**src/rtl/load_hazard_if.sv**
```systemverilog
// Hazard-unit bundle: ID/EX decode fields and load responses in, stall and scoreboard status out.
interface load_hazard_if #(
   parameter int REG_W = 5,
   parameter int DEPTH = 4
);
   localparam int CNT_W = $clog2(DEPTH) + 1;

   logic             flush;
   logic             ex_issue;
   logic             ex_mem_read;
   logic [REG_W-1:0] ex_rd;
   logic             id_mem_read;
   logic             id_mem_write;
   logic [REG_W-1:0] id_rs1;
   logic [REG_W-1:0] id_rs2;
   logic [2:0]       id_valid_reg;
   logic             ld_resp_valid;
   logic             stall;
   logic             queue_full;
   logic [CNT_W-1:0] pending_count;
   logic             resp_err;

   modport master (
      output flush, ex_issue, ex_mem_read, ex_rd,
      output id_mem_read, id_mem_write, id_rs1, id_rs2, id_valid_reg,
      output ld_resp_valid,
      input  stall, queue_full, pending_count, resp_err
   );

   modport slave (
      input  flush, ex_issue, ex_mem_read, ex_rd,
      input  id_mem_read, id_mem_write, id_rs1, id_rs2, id_valid_reg,
      input  ld_resp_valid,
      output stall, queue_full, pending_count, resp_err
   );
endinterface

```
**src/rtl/load_hazard_scoreboard.sv**
```systemverilog
// Load-use stall logic with an in-order FIFO scoreboard of outstanding load destinations.
module load_hazard_scoreboard #(
   parameter int REG_W       = 5,
   parameter int DEPTH       = 4,
   parameter int STORE_FWD   = 1,
   parameter int RESP_BYPASS = 1
) (
   input  logic        clk,
   input  logic        rst_n,
   load_hazard_if.slave bus
);
   localparam int PTR_W = $clog2(DEPTH);
   localparam int CNT_W = PTR_W + 1;

   logic [REG_W-1:0] entry_rd [DEPTH];
   logic [DEPTH-1:0] entry_valid;
   logic [PTR_W-1:0] head;
   logic [PTR_W-1:0] tail;
   logic [CNT_W-1:0] count;
   logic [CNT_W-1:0] count_next;
   logic             resp_err;
   logic             queue_full;
   logic             push;
   logic             pop;
   logic             load_use;
   logic             pending_hit;
   logic             full_stall;
   logic             unused_valid0;

   assign unused_valid0 = bus.id_valid_reg[0];

   // Register zero gates both source terms; store data is exempt when forwarded at MEM.
   function automatic logic match(input logic [REG_W-1:0] r,
                                  input logic [REG_W-1:0] rs1,
                                  input logic [REG_W-1:0] rs2,
                                  input logic [2:0]       vr,
                                  input logic             mem_write);
      logic rs2_exempt;
      rs2_exempt = (STORE_FWD != 0) && mem_write;
      return (r != '0) &&
             (((r == rs1) && vr[1]) || ((r == rs2) && vr[2] && !rs2_exempt));
   endfunction

   assign queue_full = (count == CNT_W'(DEPTH)) && !bus.ld_resp_valid;
   assign push       = bus.ex_issue && bus.ex_mem_read && !bus.flush && !queue_full;
   assign pop        = bus.ld_resp_valid && (count != '0);
   assign count_next = count + CNT_W'(push) - CNT_W'(pop);

   assign load_use   = bus.ex_mem_read && !bus.flush &&
                       match(bus.ex_rd, bus.id_rs1, bus.id_rs2, bus.id_valid_reg, bus.id_mem_write);
   assign full_stall = bus.id_mem_read && (count_next == CNT_W'(DEPTH));

   always_comb begin
      pending_hit = 1'b0;
      for (int i = 0; i < DEPTH; i++) begin
         if (entry_valid[i] &&
             !((RESP_BYPASS != 0) && bus.ld_resp_valid && (PTR_W'(i) == head)) &&
             match(entry_rd[i], bus.id_rs1, bus.id_rs2, bus.id_valid_reg, bus.id_mem_write)) begin
            pending_hit = 1'b1;
         end
      end
   end

   // On a full-queue push+pop head equals tail: the push set must win over the pop clear.
   always_ff @(posedge clk) begin
      if (!rst_n) begin
         head        <= '0;
         tail        <= '0;
         count       <= '0;
         resp_err    <= 1'b0;
         entry_valid <= '0;
      end else begin
         if (pop) begin
            entry_valid[head] <= 1'b0;
            head              <= head + PTR_W'(1);
         end
         if (push) begin
            entry_valid[tail] <= 1'b1;
            entry_rd[tail]    <= bus.ex_rd;
            tail              <= tail + PTR_W'(1);
         end
         count <= count_next;
         if (bus.ld_resp_valid && (count == '0)) begin
            resp_err <= 1'b1;
         end
      end
   end

   assign bus.stall         = load_use || pending_hit || full_stall;
   assign bus.queue_full    = queue_full;
   assign bus.pending_count = count;
   assign bus.resp_err      = resp_err;
endmodule

```
**src/flat_wrapper.sv**
```systemverilog
// flat-port wrapper written by rule: the top's interface ports become plain ports
module load_hazard_scoreboard_flat 
#(
   parameter int REG_W       = 5,
   parameter int DEPTH       = 4,
   parameter int STORE_FWD   = 1,
   parameter int RESP_BYPASS = 1
)
  (clk, rst_n, bus_flush, bus_ex_issue, bus_ex_mem_read, bus_ex_rd, bus_id_mem_read, bus_id_mem_write, bus_id_rs1, bus_id_rs2, bus_id_valid_reg, bus_ld_resp_valid, bus_stall, bus_queue_full, bus_pending_count, bus_resp_err);
  load_hazard_if #(.REG_W(REG_W), .DEPTH(DEPTH)) bus_i ();
  input  logic clk;
  input  logic rst_n;
  input wire logic [$bits(bus_i.flush)-1:0] bus_flush;
  input wire logic [$bits(bus_i.ex_issue)-1:0] bus_ex_issue;
  input wire logic [$bits(bus_i.ex_mem_read)-1:0] bus_ex_mem_read;
  input wire logic [$bits(bus_i.ex_rd)-1:0] bus_ex_rd;
  input wire logic [$bits(bus_i.id_mem_read)-1:0] bus_id_mem_read;
  input wire logic [$bits(bus_i.id_mem_write)-1:0] bus_id_mem_write;
  input wire logic [$bits(bus_i.id_rs1)-1:0] bus_id_rs1;
  input wire logic [$bits(bus_i.id_rs2)-1:0] bus_id_rs2;
  input wire logic [$bits(bus_i.id_valid_reg)-1:0] bus_id_valid_reg;
  input wire logic [$bits(bus_i.ld_resp_valid)-1:0] bus_ld_resp_valid;
  output wire logic [$bits(bus_i.stall)-1:0] bus_stall;
  output wire logic [$bits(bus_i.queue_full)-1:0] bus_queue_full;
  output wire logic [$bits(bus_i.pending_count)-1:0] bus_pending_count;
  output wire logic [$bits(bus_i.resp_err)-1:0] bus_resp_err;
  assign bus_i.flush = bus_flush;
  assign bus_i.ex_issue = bus_ex_issue;
  assign bus_i.ex_mem_read = bus_ex_mem_read;
  assign bus_i.ex_rd = bus_ex_rd;
  assign bus_i.id_mem_read = bus_id_mem_read;
  assign bus_i.id_mem_write = bus_id_mem_write;
  assign bus_i.id_rs1 = bus_id_rs1;
  assign bus_i.id_rs2 = bus_id_rs2;
  assign bus_i.id_valid_reg = bus_id_valid_reg;
  assign bus_i.ld_resp_valid = bus_ld_resp_valid;
  assign bus_stall = bus_i.stall;
  assign bus_queue_full = bus_i.queue_full;
  assign bus_pending_count = bus_i.pending_count;
  assign bus_resp_err = bus_i.resp_err;
  load_hazard_scoreboard #(.REG_W(REG_W), .DEPTH(DEPTH), .STORE_FWD(STORE_FWD), .RESP_BYPASS(RESP_BYPASS)) u_core (.clk(clk), .rst_n(rst_n), .bus(bus_i));
endmodule
```
**config.mk**
```make
export PLATFORM = asap7
export DESIGN_NAME = load_hazard_scoreboard_flat
export DESIGN_NICKNAME = d
export VERILOG_FILES = /design/src/rtl/load_hazard_if.sv /design/src/rtl/load_hazard_scoreboard.sv /design/src/flat_wrapper.sv
export SDC_FILE = /design/constraint.sdc
export NUM_CORES = 1
export LEC_CHECK = 0
export BUFFER_PORTS_ARGS = -buffer_cell BUFx4_ASAP7_75t_R
export CAP_MARGIN = 20
export CORE_MARGIN = 1
export CORE_UTILIZATION = 55
export CORNER = TC
export CTS_CLUSTER_DIAMETER = 20
export DETAILED_ROUTE_END_ITERATION = 12
export PLACE_DENSITY = 0.78
export SLEW_MARGIN = 5
export SYNTH_ARGS = -nofsm -noshare
export SYNTH_HDL_FRONTEND = slang
export SYNTH_SLANG_ARGS = --single-unit
export TNS_END_PERCENT = 5
```
**constraint.sdc**
```tcl
# times in ps, capacitances in fF
create_clock -name clk -period 580 [get_ports clk]
set_input_delay 58 -clock clk [delete_from_list [all_inputs] [get_ports clk]]
set_output_delay 58 -clock clk [all_outputs]
set_load 2 [all_outputs]
```
Word-level counts from Yosys, hierarchy flattened
Memories as Yosys holds them, arrays and structs flattened.
Index checks and enable logic that the tools add are counted.
{"block": "word_totals", "elab_cells": 112, "input_bits": 26, "n_memories": 1, "reg_bits": 12, "ramBits": 20, "out_inout_bits": 6}
{"name": "u_core.entry_rd", "words": 4, "word_bits": 5, "read_ports": 4, "rd_clocked_by_memory_dff": 0, "write_ports": 1, "line_no": "load_hazard_scoreboard.sv:15", "source": "logic [REG_W-1:0] entry_rd [DEPTH];"}
{"block": "classes", "n_lt_le_gt_ge": 4, "bitwise_logic": 3, "muxes": 14, "n_addsub": 4, "n_reduce_logical": 66, "n_eq_ne": 15}
{"cell": "== test 5 bit", "n": 10}
{"cell": "logical AND 1 bit", "n": 43}
{"cell": "nonzero test 5 bit", "n": 5}
{"cell": "two-way mux 4 bit", "n": 3}
{"cell": "two-way mux 1 bit", "n": 9}
{"cell": "zero test 1 bit", "n": 8}
{"cell": "logical OR 1 bit", "n": 7}
{"cell": "== test 3 bit (second input constant)", "n": 2}
{"cell": "< comparator 2 x 3 -> 1 bit (second input constant)", "n": 2}
{"cell": "adder 2 x 1 -> 2 bit (second input constant)", "n": 2}
{"cell": "bitwise AND 4 bit", "n": 1}
{"cell": "demux 1 bit (select 2 bit)", "n": 2}
{"cell": "== test 2 bit (first input constant)", "n": 2}
{"cell": "greater-or-equal comparator 2 x 1 -> 1 bit (second input constant)", "n": 2}
{"cell": "inverter 4 bit", "n": 1}
{"cell": "OR 4 bit", "n": 1}
{"cell": "adder 3 x 1 -> 3 bit", "n": 1}
{"cell": "zero test 3 bit", "n": 1}
{"cell": "nonzero test 3 bit", "n": 1}
{"cell": "subtractor 3 x 1 -> 3 bit", "n": 1}
{"cell": "== test 1 x 2 -> 1 bit (first input constant)", "n": 1}
{"cell": "zero test 2 bit", "n": 1}

Longest topological paths before layout
{"block": "depth", "word_depth": 12, "depth_mapped": 10, "depth_no_buf": 9}

Least setup slack after synthesis
Ideal clock, no wire load.
{"block": "synth_timing", "kind": "register -> output", "start": "register u_core.count[1] (netlist: u_core.bus.pending_count[1])", "end": "output port bus_stall", "path_stages_with_launch": 10, "t_arrival_ps": 342.3, "required_ps": 522.0, "path_buffers": 0, "slack_ps": 179.7, "path_cell_list": "DFFHQNx1 -> INVx2 -> OR4x1 -> AND2x4 -> AND2x2 -> FAx1 -> XNOR2x2 -> XNOR2x2 -> AND4x1 -> OR4x2"}
{"block": "synth_via", "elab_chain_cells": 9, "elab_cells_between_ends": 11, "classes_between": "2 x add/sub; 2 x eq/ne; 7 x reduce/logical"}
{"element": "start: declaration", "line_no": "load_hazard_scoreboard.sv:19", "source": "logic [CNT_W-1:0] count;"}
{"element": "start signal: assignment", "line_no": "load_hazard_scoreboard.sv:82", "source": "count <= count_next;"}
{"element": "== test 3 bit", "line_no": "load_hazard_scoreboard.sv:44", "source": "assign queue_full = (count == CNT_W'(DEPTH)) && !bus.ld_resp_valid;"}
{"element": "logical AND 1 bit", "line_no": "load_hazard_scoreboard.sv:44"}
{"element": "zero test 1 bit", "line_no": "load_hazard_scoreboard.sv:45", "source": "assign push = bus.ex_issue && bus.ex_mem_read && !bus.flush && !queue_full;"}
{"element": "logical AND 1 bit", "line_no": "load_hazard_scoreboard.sv:45"}
{"element": "adder 3 x 1 -> 3 bit", "line_no": "load_hazard_scoreboard.sv:47", "source": "assign count_next = count + CNT_W'(push) - CNT_W'(pop);"}
{"element": "subtractor 3 x 1 -> 3 bit (*)", "line_no": "load_hazard_scoreboard.sv:47"}
{"element": "== test 3 bit (*)", "line_no": "load_hazard_scoreboard.sv:51", "source": "assign full_stall = bus.id_mem_read && (count_next == CNT_W'(DEPTH));"}
{"element": "logical AND 1 bit (*)", "line_no": "load_hazard_scoreboard.sv:51"}
{"element": "logical OR 1 bit (*)", "line_no": "load_hazard_scoreboard.sv:89", "source": "assign bus.stall = load_use || pending_hit || full_stall;"}
{"element": "end: declaration", "line_no": "flat_wrapper.sv:23", "source": "output wire logic [$bits(bus_i.stall)-1:0] bus_stall;"}
Mark *: on every way between the ends. The rest lies on a longest branch, timed or not.

Final worst setup path
{"block": "layout_timing", "start": "register u_core.count[0] (netlist: u_core.bus.pending_count[0])", "end": "output port bus_stall"}
Same word-level chain as after synthesis.

==> metrics <==
outcome=finished clean; 1st-iter DRT viols=26; launch point of the worst reg-to-reg path=u_core.bus.pending_count[0]$_SDFF_PN0_; min Tclk post-route=501 ps; grt total ovfl=0; Starting Density=58.1%; IO Pins=32; Setup CP Type=register to primary output; asr flop ratio synth=0%; share of cells above drive strength 1=45.7%; DRT Pass-1 Iters=4; Skew-Pair Late Insertion Delay=53 ps; Main synth FF type=DFFHQNx1; sequential area share after synthesis=29.1%; post-layout util=66.5%; Worst EP arrival=443 ps; yosys warns=1; Final Net Count=295; clock sinks=32; total number of vias=2237; Hold Crit Depth=2; die footprint=92.8 um2; pwr dens=7220 nW/um2; FF-to-FF setup slack=250 ps; HPWL after DPL=476 um; worst hold path type=primary input to register; mean post-synth cell area=0.131 um2; skew final=5.14 ps; worst vdd ir=1580 uV; max-cap check violation count=0; crit-path max FO=6; Die X=9.63 um; DRC=0; Worst Max-Slew Pin Slew=109 ps; CTS tree=built; final setup vio count=0; vias in the first global route=2094; unrepaired setup endpoints after global routing=no; Final period util=86.3%; crit start category=register; Peak Freq=2.00 GHz; CP Launch Point=u_core.bus.pending_count[0]$_SDFF_PN0_; Yosys top cell area share=29.1%; vias per cell=6.93; Worst slew margin=66.1%; Post-CTS Resized=0; Core Box Area=55.1 um2; first-pass GRT wire length=991 um; drt total wl=635 um; post-route ant nets=0; Leakage=32.0 nW; pin count of the biggest net entering global routing=12; Gate Count Post-Synth=244; r2r endpoint=u_core.bus.pending_count[2]$_SDFF_PN0_; Placer Congestion=0.527; FF-to-FF path depth=8; hold path start=rst_n; Synth-to-Final Area Change=14.4%; Yosys top cell by area=DFFHQNx1; FP Rows=27; PortBufs=30; clock buffers created by TritonCTS=5; final setup TNS=0 ps; Synth area leaders=DFFHQNx1 29%, XNOR2x2 16%, OA21x2 6.7%, NAND2x1 6.3%, XOR2x2 5.0%; Post-Syn Nets=271; H-tree levels=2; WHS Endpoint=u_core.tail[1]$_SDFFE_PN0P_; CP Capture Type=primary output; Cell variety after synth=38; required time of the critical path=522 ps; Post-synth top cells=32 x DFFHQNx1, 32 x XNOR2x2, 23 x NAND2x1, 21 x OA21x2, 19 x INVx1; Max Slew Vio Count=0; Clock transition at path regs=34 ps; synthesized cell area=32.0 um2; Overall Global Routing Usage=8.96%; Clock Tree Buf Depth=2; Die Y=9.63 um; final hold viol count=0; clock root buffer master=BUFx2; DR WL/cell=1.97 um; hold buffer count at cts=0; postcts setup bufs=0; FF+latch count, synth=32; Layout fillers=298; antenna diode count=0
[final cells by class]
class                           count  area (um2)  area share, %
Clock buffer                        7        1.01           2.75
Multi-Input combinational cell    178        20.6           56.2
Tap cell                           54        1.57           4.30
Sequential cell                    32        9.33           25.5
Inverter                           21       0.991           2.71
Timing Repair Buffer               30        3.06           8.36
Clock inverter                      1      0.0729          0.199
[report_power, final]
part | internal, mW | total, mW | switching [mW]
sequential | 0.0845 | 0.103 | 0.0185
combinational | 0.0643 | 0.103 | 0.0384
clock | 0.0337 | 0.0588 | 0.0251
[critical path, cell delays in order, from the launching register on]
cell and delay (ps):
DFFHQNx1 87, NAND3x1 33, AND2x2 36, AO21x2 30, AND2x2 24, FAx1 18, XNOR2x2 35, XNOR2x2 35
AND4x1 19, OR4x2 42, BUFx4 28
[registers in the layout (all words and copies together) (netlist names)]
name and flops:
u_core.bus.resp_err 1, u_core.entry_valid 4, u_core.bus.pending_count 3, u_core.tail 2, u_core.head 2, u_core.entry_rd 20
[worst max-delay path by stage]
stage	end	slack (ps)	cells after the start
finish	bus_stall	79	10
CTS	bus_stall	78	10
detailed placement	bus_stall	144	10
global placement	bus_stall	146	10
floorplan	bus_stall	180	9
global route	bus_stall	65	10
[per-layer routing]
| metal | part of all wire, % | routed length [um] | up-vias | track usage, % |
|---|---|---|---|---|
| M7 | 0 | 0 | - | 0 |
| M6 | 0 | 0 | 0 | 0 |
| M5 | 4.6 | 29 | 0 | 3.36 |
| M4 | 10 | 65 | 33 | 3.08 |
| M3 | 47 | 298 | 130 | 17.1 |
| M2 | 38 | 242 | 1199 | 20.3 |
| M1 | - | - | 875 | - |
[kinds of logic (layout without fill, tap and decap cells)]
| family | Yosys count | after routing | synth area share [%] |
|---|---|---|---|
| fa+ha+maj | 1 | 1 | 0.637 |
| buf+inv | 34 | 59 | 6.55 |
| xor+xnor | 44 | 44 | 22.1 |
| flops | 32 | 32 | 29.1 |
| simple gates | 85 | 85 | 25.0 |
| compound gates | 48 | 48 | 16.5 |
[per-stage QoR]
stage | setup WS (ps) | std cells | power [mW] | hold WS (ps) | instance area, um2
floorplan | 180 | 244 | 0.189 | 61.4 | 32.0
global placement | 146 | 315 | 0.207 | 65.4 | 35.6
detailed placement | 144 | 315 | 0.208 | 67.6 | 35.6
CTS | 78.1 | 323 | 0.265 | 30.9 | 36.6
global route | 65.0 | 323 | 0.271 | 29.0 | 36.6
finish | 79.5 | 323 | 0.264 | 32.6 | 36.6
[cell usage in the layout, fill, tap and decap left out, drive strengths merged, types with 9 or more instances in the layout]
cell	netlist	routed
BUF	13	37
XNOR2	34	34
DFFHQN	32	32
NAND2	23	23
INV	21	22
OA21	21	21
OR4	13	13
NOR2	12	12
AO21	11	11
XOR2	10	10
AND4	9	9
Power figures use the tool's default switching activity.
